<file path="src/rtl/cpu_types_pkg.sv">
// Shared types for the memory responder slice.
//   word_t           : 32-bit bus word
//   ramstate_t       : RAM handshake state (FREE/BUSY/ACCESS/ERROR)
//   memresp_state_t  : responder FSM states
//   ABORT_WORD       : load value returned when a transaction is aborted
package cpu_types_pkg;
  typedef logic [31:0] word_t;

  typedef enum logic [1:0] {
    FREE   = 2'd0,
    BUSY   = 2'd1,
    ACCESS = 2'd2,
    ERROR  = 2'd3
  } ramstate_t;

  typedef enum logic [2:0] {
    IDLE   = 3'd0,
    BUSY_I = 3'd1,
    BUSY_D = 3'd2,
    RESP_I = 3'd3,
    RESP_D = 3'd4
  } memresp_state_t;

  localparam word_t ABORT_WORD = 32'hBAD0BAD0;

  // Response state that follows a busy state.
  function automatic memresp_state_t resp_of(input memresp_state_t s);
    return (s == BUSY_D) ? RESP_D : RESP_I;
  endfunction
endpackage

</file>
<file path="src/rtl/mem_responder_if.sv">
// Request/RAM bus bundle for mem_responder.
//   CPU side : iREN/iaddr/iwait/iload, dREN/dWEN/daddr/dstore/dwait/dload
//   RAM side : ramREN/ramWEN/ramaddr/ramstore/ramload/ramstate, ram_err
// Modports: slave = the responder, master = requester + RAM environment.
interface mem_responder_if;
  import cpu_types_pkg::*;

  logic      iREN;
  word_t     iaddr;
  logic      iwait;
  word_t     iload;
  logic      dREN;
  logic      dWEN;
  word_t     daddr;
  word_t     dstore;
  logic      dwait;
  word_t     dload;
  logic      ramREN;
  logic      ramWEN;
  word_t     ramaddr;
  word_t     ramstore;
  word_t     ramload;
  ramstate_t ramstate;
  logic      ram_err;

  modport slave (
    input  iREN, iaddr, dREN, dWEN, daddr, dstore, ramload, ramstate,
    output iwait, iload, dwait, dload, ramREN, ramWEN, ramaddr, ramstore, ram_err
  );

  modport master (
    output iREN, iaddr, dREN, dWEN, daddr, dstore, ramload, ramstate,
    input  iwait, iload, dwait, dload, ramREN, ramWEN, ramaddr, ramstore, ram_err
  );
endinterface

</file>
<file path="src/rtl/mem_arbiter.sv">
// Next-grant logic for the single RAM port plus the data-starvation counter.
// Ports:
//   i_clk, i_nrst : clock, synchronous active-low reset
//   i_arb_en      : responder is idle and may grant this cycle
//   i_dreq        : data read or write pending
//   i_ireq        : instruction fetch pending
//   o_grant_d/i   : one-hot grant (combinational, valid only with i_arb_en)
module mem_arbiter #(
  parameter int STARVE_LIMIT = 4
) (
  input  logic i_clk,
  input  logic i_nrst,
  input  logic i_arb_en,
  input  logic i_dreq,
  input  logic i_ireq,
  output logic o_grant_d,
  output logic o_grant_i
);
  localparam int            CW    = $clog2(STARVE_LIMIT + 1);
  localparam logic [CW-1:0] LIMIT = CW'(STARVE_LIMIT);

  logic [CW-1:0] r_starve_cnt;
  logic          w_starved;

  // The limit only bites while a fetch is actually waiting; with iREN low a
  // saturated count must not lock out data forever.
  assign w_starved = i_ireq && (r_starve_cnt >= LIMIT);
  assign o_grant_d = i_arb_en && i_dreq && !w_starved;
  assign o_grant_i = i_arb_en && i_ireq && !o_grant_d;

  always_ff @(posedge i_clk) begin
    if (!i_nrst) begin
      r_starve_cnt <= '0;
    end else if (o_grant_d) begin
      if (!i_ireq)                r_starve_cnt <= '0;
      else if (r_starve_cnt < LIMIT) r_starve_cnt <= r_starve_cnt + 1'b1;
    end else if (o_grant_i) begin
      r_starve_cnt <= '0;
    end
  end
endmodule

</file>
<file path="src/rtl/mem_responder.sv">
// Memory-side responder: arbitrates instruction and data requests onto one
// RAM port, holds the requester in wait until RAM completes, then releases
// wait for exactly one cycle with the load data.
// Ports:
//   CLK, nRST : clock, synchronous active-low reset
//   bus       : mem_responder_if.slave (CPU request channels + RAM port)
//   stat_*    : only with MEM_RESP_STATS_EN defined -- completed instruction
//               and data transactions, and cycles spent in BUSY_I/BUSY_D
// Optional feature macro: MEM_RESP_STATS_EN
module mem_responder
  import cpu_types_pkg::*;
#(
  parameter int STARVE_LIMIT = 4,
  parameter int MAX_RETRY    = 3
) (
  input  logic           CLK,
  input  logic           nRST,
  mem_responder_if.slave bus
`ifdef MEM_RESP_STATS_EN
  ,
  output word_t          stat_icount,
  output word_t          stat_dcount,
  output word_t          stat_stall
`endif
);
  localparam int            RW         = (MAX_RETRY > 1) ? $clog2(MAX_RETRY) : 1;
  localparam logic [RW-1:0] RETRY_LAST = RW'(MAX_RETRY - 1);

  memresp_state_t r_state;
  logic           r_wr;
  word_t          r_addr;
  word_t          r_store;
  logic           r_ramREN;
  logic           r_ramWEN;
  logic           r_ram_err;
  word_t          r_iload;
  word_t          r_dload;
  logic [RW-1:0]  r_retry_cnt;

  logic w_arb_en, w_grant_d, w_grant_i;

  assign w_arb_en = (r_state == IDLE);

  mem_arbiter #(.STARVE_LIMIT(STARVE_LIMIT)) u_arb (
    .i_clk    (CLK),
    .i_nrst   (nRST),
    .i_arb_en (w_arb_en),
    .i_dreq   (bus.dREN | bus.dWEN),
    .i_ireq   (bus.iREN),
    .o_grant_d(w_grant_d),
    .o_grant_i(w_grant_i)
  );

  always_ff @(posedge CLK) begin
    if (!nRST) begin
      r_state     <= IDLE;
      r_wr        <= 1'b0;
      r_addr      <= '0;
      r_store     <= '0;
      r_ramREN    <= 1'b0;
      r_ramWEN    <= 1'b0;
      r_ram_err   <= 1'b0;
      r_iload     <= '0;
      r_dload     <= '0;
      r_retry_cnt <= '0;
    end else begin
      r_ram_err <= 1'b0;
      case (r_state)
        IDLE: begin
          if (w_grant_d) begin
            // dWEN wins when both strobes are high
            r_wr        <= bus.dWEN;
            r_addr      <= bus.daddr;
            r_store     <= bus.dstore;
            r_ramREN    <= !bus.dWEN;
            r_ramWEN    <= bus.dWEN;
            r_retry_cnt <= '0;
            r_state     <= BUSY_D;
          end else if (w_grant_i) begin
            r_wr        <= 1'b0;
            r_addr      <= bus.iaddr;
            r_store     <= '0;
            r_ramREN    <= 1'b1;
            r_ramWEN    <= 1'b0;
            r_retry_cnt <= '0;
            r_state     <= BUSY_I;
          end
        end
        BUSY_I, BUSY_D: begin
          case (bus.ramstate)
            ACCESS: begin
              r_ramREN    <= 1'b0;
              r_ramWEN    <= 1'b0;
              r_retry_cnt <= '0;
              if (r_state == BUSY_I)  r_iload <= bus.ramload;
              else if (!r_wr)         r_dload <= bus.ramload;
              r_state <= resp_of(r_state);
            end
            ERROR: begin
              // strobes stay up on a retry so the RAM sees the access again
              if (r_retry_cnt == RETRY_LAST) begin
                r_ramREN    <= 1'b0;
                r_ramWEN    <= 1'b0;
                r_retry_cnt <= '0;
                r_ram_err   <= 1'b1;
                if (r_state == BUSY_I) r_iload <= ABORT_WORD;
                else                   r_dload <= ABORT_WORD;
                r_state <= resp_of(r_state);
              end else begin
                r_retry_cnt <= r_retry_cnt + 1'b1;
              end
            end
            default: ;
          endcase
        end
        RESP_I, RESP_D: r_state <= IDLE;
        default:        r_state <= IDLE;
      endcase
    end
  end

  assign bus.ramREN   = r_ramREN;
  assign bus.ramWEN   = r_ramWEN;
  assign bus.ramaddr  = r_addr;
  assign bus.ramstore = r_store;
  assign bus.ram_err  = r_ram_err;
  assign bus.iload    = r_iload;
  assign bus.dload    = r_dload;
  assign bus.iwait    = (r_state != RESP_I);
  assign bus.dwait    = (r_state != RESP_D);

`ifdef MEM_RESP_STATS_EN
  word_t r_stat_icount, r_stat_dcount, r_stat_stall;

  // A transaction counts as complete during its single response cycle.
  always_ff @(posedge CLK) begin
    if (!nRST) begin
      r_stat_icount <= '0;
      r_stat_dcount <= '0;
      r_stat_stall  <= '0;
    end else begin
      if (r_state == RESP_I) r_stat_icount <= r_stat_icount + 32'd1;
      if (r_state == RESP_D) r_stat_dcount <= r_stat_dcount + 32'd1;
      if (r_state == BUSY_I || r_state == BUSY_D) r_stat_stall <= r_stat_stall + 32'd1;
    end
  end

  assign stat_icount = r_stat_icount;
  assign stat_dcount = r_stat_dcount;
  assign stat_stall  = r_stat_stall;
`endif
endmodule

</file>
<file path="src/flat_wrapper.sv">
// flat-port wrapper written by rule: the top's interface ports become plain ports
module mem_responder_flat import cpu_types_pkg::*;
#(
  parameter int STARVE_LIMIT = 4,
  parameter int MAX_RETRY    = 3
)
  (CLK, nRST, bus_iREN, bus_iaddr, bus_dREN, bus_dWEN, bus_daddr, bus_dstore, bus_ramload, bus_ramstate, bus_iwait, bus_iload, bus_dwait, bus_dload, bus_ramREN, bus_ramWEN, bus_ramaddr, bus_ramstore, bus_ram_err);
  mem_responder_if bus_i ();
  input  logic CLK;
  input  logic nRST;
  input wire logic [$bits(bus_i.iREN)-1:0] bus_iREN;
  input wire logic [$bits(bus_i.iaddr)-1:0] bus_iaddr;
  input wire logic [$bits(bus_i.dREN)-1:0] bus_dREN;
  input wire logic [$bits(bus_i.dWEN)-1:0] bus_dWEN;
  input wire logic [$bits(bus_i.daddr)-1:0] bus_daddr;
  input wire logic [$bits(bus_i.dstore)-1:0] bus_dstore;
  input wire logic [$bits(bus_i.ramload)-1:0] bus_ramload;
  input wire logic [$bits(bus_i.ramstate)-1:0] bus_ramstate;
  output wire logic [$bits(bus_i.iwait)-1:0] bus_iwait;
  output wire logic [$bits(bus_i.iload)-1:0] bus_iload;
  output wire logic [$bits(bus_i.dwait)-1:0] bus_dwait;
  output wire logic [$bits(bus_i.dload)-1:0] bus_dload;
  output wire logic [$bits(bus_i.ramREN)-1:0] bus_ramREN;
  output wire logic [$bits(bus_i.ramWEN)-1:0] bus_ramWEN;
  output wire logic [$bits(bus_i.ramaddr)-1:0] bus_ramaddr;
  output wire logic [$bits(bus_i.ramstore)-1:0] bus_ramstore;
  output wire logic [$bits(bus_i.ram_err)-1:0] bus_ram_err;
  assign bus_i.iREN = bus_iREN;
  assign bus_i.iaddr = bus_iaddr;
  assign bus_i.dREN = bus_dREN;
  assign bus_i.dWEN = bus_dWEN;
  assign bus_i.daddr = bus_daddr;
  assign bus_i.dstore = bus_dstore;
  assign bus_i.ramload = bus_ramload;
  assign bus_i.ramstate = bus_ramstate;
  assign bus_iwait = bus_i.iwait;
  assign bus_iload = bus_i.iload;
  assign bus_dwait = bus_i.dwait;
  assign bus_dload = bus_i.dload;
  assign bus_ramREN = bus_i.ramREN;
  assign bus_ramWEN = bus_i.ramWEN;
  assign bus_ramaddr = bus_i.ramaddr;
  assign bus_ramstore = bus_i.ramstore;
  assign bus_ram_err = bus_i.ram_err;
  mem_responder #(.STARVE_LIMIT(STARVE_LIMIT), .MAX_RETRY(MAX_RETRY)) u_core (.CLK(CLK), .nRST(nRST), .bus(bus_i));
endmodule
</file>
<file path="config.mk">
export PLATFORM = ihp-sg13g2
export DESIGN_NAME = mem_responder_flat
export DESIGN_NICKNAME = d
export VERILOG_FILES = /design/src/rtl/cpu_types_pkg.sv /design/src/rtl/mem_responder_if.sv /design/src/rtl/mem_arbiter.sv /design/src/rtl/mem_responder.sv /design/src/flat_wrapper.sv
export SDC_FILE = /design/constraint.sdc
export NUM_CORES = 1
export LEC_CHECK = 0
export BUFFER_PORTS_ARGS = -buffer_cell sg13g2_buf_2
export CAP_MARGIN = 20
export CORE_AREA = 22 22 189 192
export CTS_BUF_LIST = sg13g2_buf_16
export DETAILED_ROUTE_END_ITERATION = 7
export DIE_AREA = 0 0 211 214
export GPL_TIMING_DRIVEN = 0
export PLACE_DENSITY = 0.75
export SLEW_MARGIN = 10
export SYNTH_ARGS = -nofsm -noshare
export SYNTH_HDL_FRONTEND = slang
export SYNTH_HIERARCHICAL = 1
export SYNTH_SLANG_ARGS = --single-unit
</file>
<file path="constraint.sdc">
create_clock -name CLK -period 3 [get_ports CLK]
set_input_delay 0.3 -clock CLK [delete_from_list [all_inputs] [get_ports CLK]]
set_output_delay 0.3 -clock CLK [all_outputs]
set_load 0.02 [all_outputs]
</file>
Yosys cells after proc, flatten, opt, wreduce, memory -nomap -nowiden. Cells that the tools add are included.

Flip-flop bits (word level): 140. Bits of input ports: 135. Output and inout bits: 133. Logic and storage cells: 91.

Add/sub/neg operators: 2. $lt $le $gt $ge: 2. Eq/ne operators: 17. Multiplexer cells: 37. Bitwise gates (word level): 1. Reductions and logical operators: 21.

Operators with widths (number): $mux 32 (11); $pmux 32 s2 (2); $mux 3 (8); $pmux 3 s2 (2); $ne 3x2->1 const B (3); $reduce_and 3->1 (3); $pmux 2 s2 (2); $eq 2x2->1 const B (3); $mux 1 (6); $mux 2 (3); $ne 2x1->1 const B (3); $ne 2x2->1 const B (3); $ne 3x1->1 const B (2); $pmux 1 s2 (3); $reduce_and 6->1 (1); $reduce_bool 2->1 (3); $logic_and 1x1->1 (5); $reduce_and 5->1 (1); $reduce_and 2->1 (2); $reduce_and 4->1 (1); $add 3x1->3 const B (1); $eq 3x1->1 const B (1); $eq 3x2->1 const B (1); $ge 3x3->1 const B (1); other kinds (7) (9).

Depth between registers and ports, before layout. Gate-level depths: netlist of the first run.

Depth after elaboration: 9. Mapped depth: 10. Depth with buffers taken out: 7.

Modules after synthesis. The synthesis of the first run kept the hierarchy.

By module, submodules not included: mem_responder (times used 1, cells each 654, area an instance 11981.1 um^2, seq. area each 6711.5 um^2); mem_arbiter (times used 1, cells each 24, area an instance 341.1 um^2, seq. area each 147.0 um^2).

Least setup slack after synthesis of the first run. Ideal clock, no wire load.

Path type: register to register. From: register u_core.r_state[0]. To: register u_core.r_ramREN (netlist: u_core/bus.ramREN). Library setup time: 0.122 ns. Arrival: 1.221 ns. Data required time: 2.878 ns. Setup slack: 1.657 ns. Stages on the path, launching flop included: 10. Path buffers: 2. Period minus slack after synthesis: 1.343 ns. Path through: dfrbpq_1 > buf_8 > nor3_2 > nand2_1 > a21oi_1 > buf_4 > nor3_1 > or4_1 > a21oi_1 > mux2_1.

Cells in the longest elaborated chain, start to end: 7. Elaborated cells on any way between the ends: 16. Classes of those cells: eq/ne: 5; mux: 2; reduce/logical: 9.

Ends and longest elaborated chain: from (decl) (RTL line mem_responder.sv:29) `memresp_state_t r_state;`; from (signal assigned) (RTL line mem_responder.sv:97) `r_state <= resp_of(r_state);`; from (signal assigned) (RTL line mem_responder.sv:108) `r_state <= resp_of(r_state);`; $logic_not 3->1 (*) (RTL line mem_responder.sv:42) `assign w_arb_en = (r_state == IDLE);`; net u_core.w_arb_en (RTL line mem_responder.sv:40) `logic w_arb_en, w_grant_d, w_grant_i;`; $logic_and 1x1->1 (*) (2 in series) (RTL line mem_arbiter.sv:28) `assign o_grant_d = i_arb_en && i_dreq && !w_starved;`; net u_core.w_grant_d (RTL line mem_responder.sv:40); $logic_not 1->1 (RTL line mem_arbiter.sv:29) `assign o_grant_i = i_arb_en && i_ireq && !o_grant_d;`; $logic_and 1x1->1 (RTL line mem_arbiter.sv:29); $ne 3x1->1 (no source line); $reduce_and 4->1 (no source line); to (signal assigned) (RTL line mem_responder.sv:75) `r_ramREN <= !bus.dWEN;`; to (decl) (RTL line mem_responder.sv:33) `logic r_ramREN;`.

The timed path passes the listed nets; every way through them passes the cells marked *. A chain may end at the register's enable or synchronous reset.

Worst setup path in the final report of the first run.
From: register u_core.r_state[1]. To: register u_core.r_addr[13] (netlist: u_core/bus.ramaddr[13]).

Cells in the longest elaborated chain, start to end: 7. Elaborated cells on any way between the ends: 9. Classes of those cells: mux: 1; reduce/logical: 8.

Ends and longest elaborated chain: $logic_not 3->1 (*) (RTL line mem_responder.sv:42); net u_core.w_arb_en (RTL line mem_responder.sv:40); $logic_and 1x1->1 (*) (2 in series) (RTL line mem_arbiter.sv:28); net u_core.w_grant_d (RTL line mem_responder.sv:40); $logic_not 1->1 (RTL line mem_arbiter.sv:29); $logic_and 1x1->1 (RTL line mem_arbiter.sv:29); $reduce_bool 2->1 (no source line); $reduce_and 2->1 (no source line); to (signal assigned) (RTL line mem_responder.sv:73) `r_addr <= bus.daddr;`; to (signal assigned) (RTL line mem_responder.sv:81) `r_addr <= bus.iaddr;`; to (decl) (RTL line mem_responder.sv:31) `word_t r_addr;`.

Marked as above.

==> results of run 1 <==
-- through the flow --
| step | utilization, % | cell area (sq um) |
|---|---|---|
| 2_1_floorplan | - | 13300 |
| 3_3_place_gp | 56.8 | 15700 |
| 3_5_place_dp | 58.5 | 16200 |
| 4_1_cts | 66.8 | 18500 |
| 5_1_grt | 66.8 | 18500 |
| 6_report | 66.8 | 18500 |
-- synthesized netlist by cell type, types with 2 or more instances --
library cell / n
dfrbpq_1: 140
mux2_1: 34
or2_1: 2
nor2b_1: 37
buf_8: 10
buf_2: 27
nand2_1: 11
a21oi_1: 74
nor2_1: 67
buf_4: 8
nand3_1: 2
nor4_1: 36
nand2b_1: 4
inv_1: 5
a21o_1: 2
a22oi_1: 33
tiehi: 2
o21ai_1: 37
nor3_1: 67
nor3_2: 2
nand4_1: 33
or4_1: 2
buf_1: 27
nand3b_1: 3
and2_1: 5
-- cell families after synthesis --
| logic type | count (synthesis) |
|---|---|
| simple gates | 275 |
| mux | 34 |
| other cells | 2 |
| flops | 140 |
| xor+xnor | 1 |
| buf+inv | 79 |
| compound gates | 147 |
-- state kept, by name, indices dropped and copies added (netlist names), 2 cells and up --
signal / flops
u_core/r_retry_cnt: 2
u_core/bus.ramaddr: 32
u_core/u_arb/r_starve_cnt: 3
u_core/bus.ramstore: 32
u_core/bus.dload: 32
u_core/bus.iload: 32
u_core/r_state: 3
-- final cells by class --
class                           count  area (sq um)
Buffer                             73           838
Clock buffer                       49          2220
Clock inverter                     12          65.3
Fill cell                        1302          9200
Inverter                            6          34.5
Multi-Input combinational cell    457          4580
Sequential cell                   140          6860
Tie cell                          140          1020
Timing Repair Buffer              332          2890
-- worst paths after layout --
path / from / to / slack, ns / depth (start not counted)
setup reg to reg: u_core/r_state[1] / u_core/bus.ramaddr[13] / 1.10 / 10
hold / removal: nRST / u_core/u_arb/r_starve_cnt[1] / 0.18 / 3
hold reg to reg: u_core/bus.dload[6] / u_core/bus.dload[6] / 0.29 / 2
setup / recovery: u_core/r_state[1] / u_core/bus.ramaddr[13] / 1.10 / 10
-- metal layers --
layer / share of wire [%] / up-vias / track usage (%)
Metal2: 50 / 3061 / 25.2
Metal3: 48 / 173 / 17.6
Metal1: - / 3463 / -
Metal5: 0.054 / - / 0
Metal4: 2.6 / 4 / 0.0899
-- power by group through the flow --
| stage | sequential (mW) | clock, mW | combinational, mW |
|---|---|---|---|
| 2_1_floorplan | 3.03 | 0 | 0.610 |
| 3_3_place_gp | 2.92 | 0 | 1.11 |
| 3_5_place_dp | 2.93 | 0 | 1.19 |
| 4_1_cts | 2.91 | 3.22 | 1.20 |
| 5_1_grt | 2.93 | 3.31 | 1.31 |
| 6_report | 2.91 | 3.20 | 1.20 |
-- critical path, cell delays in order, from the launching register on --
cell and delay [ns]:
dfrbpq_1 0.21, nor3_2 0.21, nand2_1 0.08, a21oi_1 0.11, buf_4 0.14, buf_1 0.24
buf_2 0.17, buf_1 0.26, mux2_1 0.24, nor2_1 0.06, nor3_1 0.04
==> summary.md, run 1 <==
| Metric | Value |
|---|---|
| F_max | `525 MHz` |
| CTS tree | `built` |
| Main combinational cell family by area after synthesis | `simple AND/OR/NAND/NOR gates` |
| Cts-stage hold buffer count | `0` |
| Metal4 wire length | `928 um` |
| Post-CTS Setup Inserts | `0` |
| Share of cells above drive strength 1 | `30.4%` |
| GRT Overall Usage | `10.5%` |
| Violated checks | `fanout limit` |
| Final Hold Vio Count | `0` |
| Sequential Power Share | `39.8%` |
| Synth Area per Inst | `18.2 sq um` |
| Max-fanout violation count | `1` |
| Initial Util | `44.5%` |
| DIE AREA | `45,200 sq um` |
| Internal Pwr Total | `5.73 mW` |
| Lkg Pwr | `734 nW` |
| Worst Setup End Kind | `flip-flop` |
| Outcome | `finished with violations` |
| Total Power | `7.30 mW` |
| Switch Pwr | `1.57 mW` |
| XOR/XNOR Fraction of Synth Area | `0.118%` |
| DRC violation count after routing | `0` |
| Period utilisation layout | `63.5%` |
| Metal2 wire length | `17,600 um` |
| #FFs+latches synth | `140` |
| Overflow after GRT | `0` |
| TritonRoute pass-1 iters | `4` |
| Post-synthesis mux area share | `5.01%` |
| Vias in the first global route | `7,100` |
| Yosys warns | `5` |
| Largest net degree at the start of global routing | `17` |
| Hold Path Class | `input port to flip-flop` |
| CP max FO | `8` |
| Simple-gate share of the synthesized area | `20.6%` |
| Cell taking the most area after synthesis | `dfrbpq_1` |
| Final Wtd Congestion | `0.615` |
| Die Height | `214 um` |
| IO Pins | `268` |
| Antenna diodes | `0` |
| Worst VDD drop | `3570 uV` |
| Ys flop type | `dfrbpq_1` |
| Worst-Skew Late Latency | `0.29 ns` |
| RSZ-0062 raised after global routing | `false` |
| Setup CP Type | `flip-flop to flip-flop` |
| Fin worst setup slack | `1.10 ns` |
| Max-slew violation count | `0` |
| Worst Tran Pin Value | `0.371 ns` |
| Antenna violations before repair | `0` |
| Max-slew headroom | `85.2%` |
| CTS resizes | `0` |
| Clk slew on worst S/H paths | `0.02 ns` |
| Site Rows | `44` |
| Total CTS buffers | `49` |
| Crit path time final | `1.90 ns` |
| Routed len/inst | `29.3 um` |
| Well Taps | `0` |
| Vias | `6,701` |
| Final WL | `35,400 um` |
| First-pass GRT wire length | `52,700 um` |
| Yosys cell types | `33` |
| Comb pwr share | `16.4%` |
| Clock network fraction of total power | `43.8%` |
| Element type at the critical path start | `flip-flop` |
| Synthesized area | `12,300 sq um` |
| Largest cells by area after synthesis | `dfrbpq_1, a21oi_1, mux2_1` |
| Clock root buffer | `buf_16` |
| Worst EP arrival | `2.06 ns` |
| Worst clock skew | `0.0127 ns` |
| Pwr dens | `395 nW/um^2` |
| Final nets | `1,334` |
| Commonest non-fill, non-tap cell in the layout | `buf_2` |
| Post-synthesis compound-gate area fraction | `11.4%` |
| Max clock buf depth | `3` |
| Critical Path RT | `3.16 ns` |
| Final hold slack | `0.181 ns` |
| Wire length on Metal3 | `16,900 um` |
| Non-filler cells, final | `1,209` |
| Final ANT Viol Nets | `0` |
| Synth top area share | `55.7%` |
| Clk sinks | `140` |
| Worst slack, placed | `1.02 ns` |
| Core area | `27,700 sq um` |
| Max Cap Viol | `0` |
| Layout area overhead | `50.2%` |
| Initial DRC Count | `389` |
| Commonest cells after routing, fill and taps aside | `buf_2, dfrbpq_1, tiehi` |
| Final TNS setup | `0 ns` |
| Post-DP HPWL | `28,700 um` |
| Sw Ratio | `21.5%` |
| Post-synthesis sequential area ratio | `55.7%` |
| Die width | `211 um` |
| H-tree levels | `5` |
| Post-Synthesis Cells | `678` |
| Port Buffer Count | `266` |
| Vias/cell | `5.54` |
| Setup violations, final | `0` |
| Dpl cells | `1,148` |
No activity file was read; power rests on OpenSTA's default activity.
==> inputs of run 2 (changes only) <==
--- a/config.mk
+++ b/config.mk
@@ -5,14 +5,15 @@
 export SDC_FILE = /design/constraint.sdc
 export NUM_CORES = 1
 export LEC_CHECK = 0
+export ABC_AREA = 1
 export BUFFER_PORTS_ARGS = -buffer_cell sg13g2_buf_2
 export CAP_MARGIN = 20
-export CORE_AREA = 22 22 189 192
+export CORE_AREA = 22 22 185 188
 export CTS_BUF_LIST = sg13g2_buf_16
 export DETAILED_ROUTE_END_ITERATION = 7
-export DIE_AREA = 0 0 211 214
+export DIE_AREA = 0 0 207 210
 export GPL_TIMING_DRIVEN = 0
-export PLACE_DENSITY = 0.75
+export PLACE_DENSITY = 0.78
 export SLEW_MARGIN = 10
 export SYNTH_ARGS = -nofsm -noshare
 export SYNTH_HDL_FRONTEND = slang
==> constraint.sdc (replaced) <==
create_clock -name CLK -period 1.7 [get_ports CLK]
set_input_delay 0.17 -clock CLK [delete_from_list [all_inputs] [get_ports CLK]]
set_output_delay 0.17 -clock CLK [all_outputs]
set_load 0.02 [all_outputs]
==> summary.md, run 2 <==
| Metric | Value |
|---|---|
| Main combinational cell family by area after synthesis | `compound AO/OA/AOI/OAI gates` |
| Period utilisation layout | `93.4% (+30 points)` |
| IO Pins | `268 (unchanged)` |
| RSZ-0062 raised after global routing | `false` |
| Vias/cell | `5.38 (-2.9%)` |
| Setup CP Type | `flip-flop to flip-flop` |
| Lkg Pwr | `686 nW (-6.5%)` |
| Overflow after GRT | `0 (unchanged)` |
| Synthesized area | `11,700 sq um (-5.1%)` |
| Dpl cells | `1,134 (-1.2%)` |
| Crit path time final | `1.59 ns (-0.316 ns)` |
| Well Taps | `0 (unchanged)` |
| CP max-delay cell | `dfrbpq_1` |
| Pwr dens | `822 nW/um^2 (+110%)` |
| Post-synthesis mux area share | `0% (-5.0 points)` |
| Commonest non-fill, non-tap cell in the layout | `buf_2` |
| Port Buffer Count | `267 (+0.38%)` |
| Commonest cells after routing, fill and taps aside | `buf_2, dfrbpq_1, tiehi` |
| Max-slew violation count | `0 (unchanged)` |
| Violated checks | `fanout limit` |
| Clock root buffer | `buf_16` |
| Final WL | `33,300 um (-5.9%)` |
| Cts-stage hold buffer count | `0 (unchanged)` |
| Max Cap Viol | `0 (unchanged)` |
| Final nets | `1,322 (-0.90%)` |
| Critical path's top delay family | `buffers and inverters` |
| #FFs+latches synth | `140 (unchanged)` |
| Non-filler cells, final | `1,197 (-0.99%)` |
| Die width | `207 um (-1.9%)` |
| DIE AREA | `43,500 sq um (-3.7%)` |
| Area of the multi-input gates | `4010 sq um (-12%)` |
| Clk sinks | `140 (unchanged)` |
| Antenna diodes | `0 (unchanged)` |
| Sequential Area | `6860 sq um (unchanged)` |
| Simple-gate share of the synthesized area | `15.6% (-5.0 points)` |
| Ys flop type | `dfrbpq_1` |
| CTS tree | `built` |
| Count leader, synth | `dfrbpq_1` |
| Max-slew headroom | `90.7% (+5.5 points)` |
| Die Height | `210 um (-1.9%)` |
| Post-DP HPWL | `26,800 um (-6.6%)` |
| Layout area overhead | `52.5%` |
| XOR/XNOR Fraction of Synth Area | `0% (-0.12 points)` |
| Core area | `26,400 sq um (-4.5%)` |
| Final core utilization | `67.4% (+0.64 points)` |
| Synth top area share | `58.6% (+3.0 points)` |
| Worst Setup End Kind | `flip-flop` |
| Max incr delay on CP | `0.17 ns (-0.09 ns)` |
| Worst-Skew Late Latency | `0.29 ns (about the same)` |
| Fill cells | `1,279 (-1.8%)` |
| Largest net degree at the start of global routing | `17 (unchanged)` |
| Share of cells above drive strength 1 | `31.4% (+0.97 points)` |
| Yosys warns | `5 (unchanged)` |
| Clk slew on worst S/H paths | `0.02 ns (about the same)` |
| Final Wtd Congestion | `0.583 (-5.1%)` |
| Worst EP arrival | `1.74 ns (-0.32 ns)` |
| Post-Synthesis Cells | `677 (-0.15%)` |
| GRT Overall Usage | `10.1% (-0.43 points)` |
| Cell taking the most area after synthesis | `dfrbpq_1` |
| Synth Area per Inst | `17.3 sq um (-4.9%)` |
| Max-fanout violation count | `1 (unchanged)` |
| Final ANT Viol Nets | `0 (unchanged)` |
| Setup violations, final | `0 (unchanged)` |
| Final Hold Vio Count | `0 (unchanged)` |
| Critical Path RT | `1.85 ns (-1.31 ns)` |
| Worst clock skew | `0.00512 ns (-0.00754 ns)` |
| Post-synth top cells | `dfrbpq_1, a21oi_1, o21ai_1, nor2_1, nor3_1` |
| DRC violation count after routing | `0 (unchanged)` |
| Element type at the critical path start | `flip-flop` |
| Crit path cell chain | `buf_8 -> nor3_2 -> buf_1 -> nand2_2 -> a21oi_2 -> o21ai_1 -> buf_4 -> inv_4 -> buf_2 -> buf_4 -> buf_2 -> o21ai_1 -> a21oi_1` |
| F_max | `630 MHz (+20%)` |
| Vias in the first global route | `6,664 (-6.1%)` |
| Worst Tran Pin Value | `0.233 ns (-0.137 ns)` |
| First-pass GRT wire length | `49,000 um (-7.0%)` |
| Post-synthesis sequential area ratio | `58.6% (+3.0 points)` |
| Post-synthesis compound-gate area fraction | `18.6% (+7.2 points)` |
| Initial DRC Count | `368 (-5.4%)` |
| Hold Path Class | `input port to flip-flop` |
| CP max FO | `8 (unchanged)` |
| TritonRoute pass-1 iters | `4 (unchanged)` |
| Final hold slack | `0.0611 ns (-0.120 ns)` |
| Total CTS buffers | `49 (unchanged)` |
| Initial Util | `44.2% (-0.26 points)` |
| Largest cells by area after synthesis | `dfrbpq_1, a21oi_1, o21ai_1` |
| Outcome | `finished with violations` |
| Worst VDD drop | `18,400 uV (+420%)` |
| Vias | `6,439 (-3.9%)` |
| H-tree levels | `5 (unchanged)` |
| Antenna violations before repair | `0 (unchanged)` |
| Routed len/inst | `27.8 um (-5.0%)` |
| Site Rows | `43 (-2.3%)` |
| CP bufs+invs | `7 (+3)` |
| Max clock buf depth | `3 (unchanged)` |
| Yosys cell types | `24 (-27%)` |
## run 2: metrics by stage
step	worst slack, ns	setup TNS, ns	power (mW)	instance area (sq um)
after floorplan	0.466	0	7.65	12700
after global placement	0.202	0	8.74	15100
after detailed placement	-0.115	-2.10	8.98	15500
after CTS	0.0520	0	14.7	17800
after global routing	0.0000540	0	15.2	17800
final	0.113	0	14.7	17800
## run 2: area by class of cell
type                    count  area share [%]
flip-flops and latches    140            38.4
tie cells                 140            5.70
repair buffers            321            15.9
clock inverters            12           0.366
inverters                  26           0.976
clock buffers              49            12.5
plain buffers              57            3.64
multi-input cells         452            22.5
## run 2: report_power, final
| part | total, mW | switching (mW) | internal [mW] |
|---|---|---|---|
| sequential | 5.75 | 0.250 | 5.50 |
| combinational | 3.30 | 2.01 | 1.29 |
| clock | 5.62 | 1.43 | 4.19 |
## run 2: timing repair
action,4_1_cts,5_1_grt
setup buffers,2,0
endpoints found under the setup margin,33,51
resized for setup,6,9
pin swaps,1,0
## run 2: final timing paths
| check | slack, ns | cells after the start | endpoint | start |
|---|---|---|---|---|
| max reg2reg | 0.11 | 13 | u_core/bus.ramaddr[5] | u_core/r_state[0] |
| max | 0.11 | 13 | u_core/bus.ramaddr[5] | u_core/r_state[0] |
| min reg2reg | 0.29 | 2 | u_core/bus.iload[10] | u_core/bus.iload[10] |
| min | 0.06 | 3 | u_core/u_arb/r_starve_cnt[1] | nRST |
## run 2: cell families after synthesis
group / after synthesis
flip-flops: 140
AND/OR/NAND/NOR: 220
AO/OA/AOI/OAI: 232
buffers and inverters: 83
other: 2
## run 2: tightest hold or removal path, delay by kind of cell
family | cells | cell delay [ns]
buffers and inverters | 1 | 0.07
AOI/OAI and AO/OA | 2 | 0.07
## run 2: routing by layer
layer   global-route usage (%)  wire, um  part of all wire, %  vias up
Metal1                       -         -                    -     3330
Metal2                    25.3     17400                   52     2957
Metal3                    15.6     14500                   44      152
Metal4                   0.371      1330                  4.0        0
Metal5                       0         0                    0        -
==> inputs of run 3 (changes only) <==
--- a/config.mk
+++ b/config.mk
@@ -5,13 +5,12 @@
 export SDC_FILE = /design/constraint.sdc
 export NUM_CORES = 1
 export LEC_CHECK = 0
-export ABC_AREA = 1
 export BUFFER_PORTS_ARGS = -buffer_cell sg13g2_buf_2
 export CAP_MARGIN = 20
-export CORE_AREA = 22 22 185 188
+export CORE_AREA = 22 22 189 192
 export CTS_BUF_LIST = sg13g2_buf_16
 export DETAILED_ROUTE_END_ITERATION = 7
-export DIE_AREA = 0 0 207 210
+export DIE_AREA = 0 0 211 214
 export GPL_TIMING_DRIVEN = 0
 export PLACE_DENSITY = 0.78
 export SLEW_MARGIN = 10
==> summary.md, run 3 (same netlist as run 1, synthesis figures left out) <==
| Metric | Value |
|---|---|
| Outcome | `finished with violations` |
| Violated checks | `fanout limit` |
| Vias/cell | `5.62 (+4.5%)` |
| Hold Path Stages | `3 (unchanged)` |
| Routed len/inst | `29.4 um (+5.9%)` |
| Worst-Skew Late Latency | `0.28 ns (about the same)` |
| Vias | `6,835 (+6.2%)` |
| First-pass GRT wire length | `53,300 um (+8.9%)` |
| Vias in the first global route | `7,135 (+7.1%)` |
| Site Rows | `44 (+2.3%)` |
| Worst VDD drop | `7760 uV (-58%)` |
| Final WL | `35,800 um (+7.6%)` |
| Period utilisation layout | `92.8% (-0.58 points)` |
| CP max-delay cell | `dfrbpq_1` |
| Sequential Power Share | `39.6% (+0.4 points)` |
| GRT Overall Usage | `10.6% (+0.54 points)` |
| Setup CP Type | `flip-flop to flip-flop` |
| Worst Tran Pin Value | `0.264 ns (+0.0308 ns)` |
| Total Power | `13.0 mW (-12%)` |
| Clock network fraction of total power | `43.5% (+5.2 points)` |
| Sw Ratio | `21.6% (-3.6 points)` |
| Die width | `211 um (+1.9%)` |
| Initial Util | `44.5% (+0.26 points)` |
| Internal Pwr Total | `10.2 mW (-7.4%)` |
| Largest net degree at the start of global routing | `17 (unchanged)` |
| Commonest non-fill, non-tap cell in the layout | `buf_2` |
| Final instance area | `18,600 sq um (+4.4%)` |
| Top routing layer in use | `Metal4` |
| Max-fanout violation count | `1 (unchanged)` |
| Cts-stage hold buffer count | `0 (unchanged)` |
| IO Pins | `268 (unchanged)` |
| Port Buffer Count | `266 (-0.37%)` |
| CP max FO | `8 (unchanged)` |
| Die Height | `214 um (+1.9%)` |
| Well Taps | `0 (unchanged)` |
| Metal2 wire length | `17,900 um (+2.5%)` |
| FF-to-FF End | `u_core/bus.ramstore[19]` |
| Worst R2R Start | `u_core/r_state[0]` |
| Clock root buffer | `buf_16` |
| F_max | `634 MHz (+0.62%)` |
| Pwr dens | `695 nW/um^2 (-15%)` |
| Antenna diodes | `0 (unchanged)` |
| Critical Path RT | `1.86 ns (about the same)` |
| Max clock buf depth | `3 (unchanged)` |
| Final ANT Viol Nets | `0 (unchanged)` |
| Switch Pwr | `2.79 mW (-24%)` |
| Worst clock skew | `0.00573 ns (+0.000602 ns)` |
| Clk sinks | `140 (unchanged)` |
| Core area | `27,700 sq um (+4.7%)` |
| TritonRoute pass-1 iters | `4 (unchanged)` |
| Max Cap Viol | `0 (unchanged)` |
| Fill cells | `1,334 (+4.3%)` |
| Overflow after GRT | `0 (unchanged)` |
| Worst r2r path cells | `12 (-1)` |
| Hold Path Class | `input port to flip-flop` |
| Wire length on Metal3 | `16,700 um (+15%)` |
| Min-Delay Endpoint | `u_core/u_arb/r_starve_cnt[1]` |
| Most common cell on crit path | `buf_2` |
| Post-Place Cell Area | `16,200 sq um (+4.6%)` |
| HP Start | `nRST` |
| Element type at the critical path start | `flip-flop` |
| Metal4 wire length | `1260 um (-5.1%)` |
| DIE AREA | `45,200 sq um (+3.9%)` |
| H-tree levels | `5 (unchanged)` |
| Commonest cells after routing, fill and taps aside | `buf_2, dfrbpq_1, tiehi` |
| Max-slew violation count | `0 (unchanged)` |
| Post-DP HPWL | `28,400 um (+5.9%)` |
| Initial DRC Count | `327 (-11%)` |
| Worst Setup End Kind | `flip-flop` |
| Total CTS buffers | `49 (unchanged)` |
| DRC violation count after routing | `0 (unchanged)` |
| Final nets | `1,341 (+1.4%)` |
| Clk slew on worst S/H paths | `0.02 ns (about the same)` |
| Max incr delay on CP | `0.17 ns (about the same)` |
| Lkg Pwr | `718 nW (+4.7%)` |
| Antenna violations before repair | `0 (unchanged)` |
| R2r setup slk | `0.12 ns (about the same)` |
| Worst EP arrival | `1.74 ns (about the same)` |
| Crit path cell chain | `buf_8 -> nor3_2 -> nand2_1 -> a21oi_2 -> buf_4 -> buf_4 -> and2_1 -> buf_2 -> buf_2 -> buf_2 -> a22oi_1 -> nor2_1` |
| Final Wtd Congestion | `0.624 (+7.0%)` |
| Comb pwr share | `16.8% (-5.7 points)` |
| Max-slew headroom | `89.5% (-1.2 points)` |
| Final Hold Vio Count | `0 (unchanged)` |
| Share of cells above drive strength 1 | `31.6% (+0.17 points)` |
| Setup violations, final | `0 (unchanged)` |
| Crit path time final | `1.58 ns (-0.00984 ns)` |
| Layout area overhead | `51.1%` |
| CTS tree | `built` |
==> run 3: layout make-up <==
type | count | area (sq um) | area share [%]
tie cells | 140 | 1020 | 5.46
inverters | 6 | 34.5 | 0.185
flip-flops and latches | 140 | 6860 | 36.8
repair buffers | 339 | 3000 | 16.1
clock inverters | 12 | 65.3 | 0.351
plain buffers | 73 | 838 | 4.50
multi-input cells | 457 | 4590 | 24.7
clock buffers | 49 | 2220 | 11.9
==> run 3: worst max-delay path by stage <==
stage | startpoint | to
after floorplan | u_core/r_state[0] | u_core/bus.ramREN
after global placement | u_core/r_state[0] | u_core/bus.ramREN
after detailed placement | u_core/r_state[0] | u_core/bus.ramaddr[14]
after CTS | u_core/r_state[0] | u_core/bus.ramaddr[8]
after global routing | u_core/r_state[0] | u_core/bus.ramstore[4]
final | u_core/r_state[0] | u_core/bus.ramstore[19]
==> run 3: metal layers <==
layer	global-route usage [%]	up-vias
Metal5	0	-
Metal4	0.170	0
Metal1	-	3484
Metal2	25.9	3135
Metal3	17.4	216
==> run 3: stage by stage <==
stage	hold WS, ns	setup WS, ns	std cells	utilization, %	TNS [ns]
finish	0.0549	0.122	1216	67.2	0
global placement	0.279	0.169	1082	56.8	0
detailed placement	0.286	-0.208	1148	58.5	-6.19
CTS	0.0248	0.00114	1212	67.0	0
global route	0.0303	-0.00199	1216	67.2	-0.00199
floorplan	0.257	0.357	816	-	0
==> run 3: repair_timing <==
item                                    in CTS  in global routing
setup buffers                                3                  4
resized for setup                           10                  8
endpoints found under the setup margin      52                 76
cloned                                       0                  0
pin swaps                                    1                  3
==> run 3: power by group through the flow <==
stage | clock network [mW] | logic [mW] | registers [mW]
2_1_floorplan | 0 | 1.08 | 5.34
3_3_place_gp | 0 | 1.96 | 5.15
3_5_place_dp | 0 | 2.10 | 5.16
4_1_cts | 5.68 | 2.14 | 5.13
5_1_grt | 5.85 | 2.37 | 5.16
6_report | 5.64 | 2.18 | 5.13
==> run 3: worst max-delay path: cells and delay by family (launching register included) <==
family                 cells  cell delay [ns]
AO/OA/AOI/OAI              2             0.17
AND/OR/NAND/NOR            4             0.43
flip-flops                 1             0.17
buffers and inverters      6             0.67
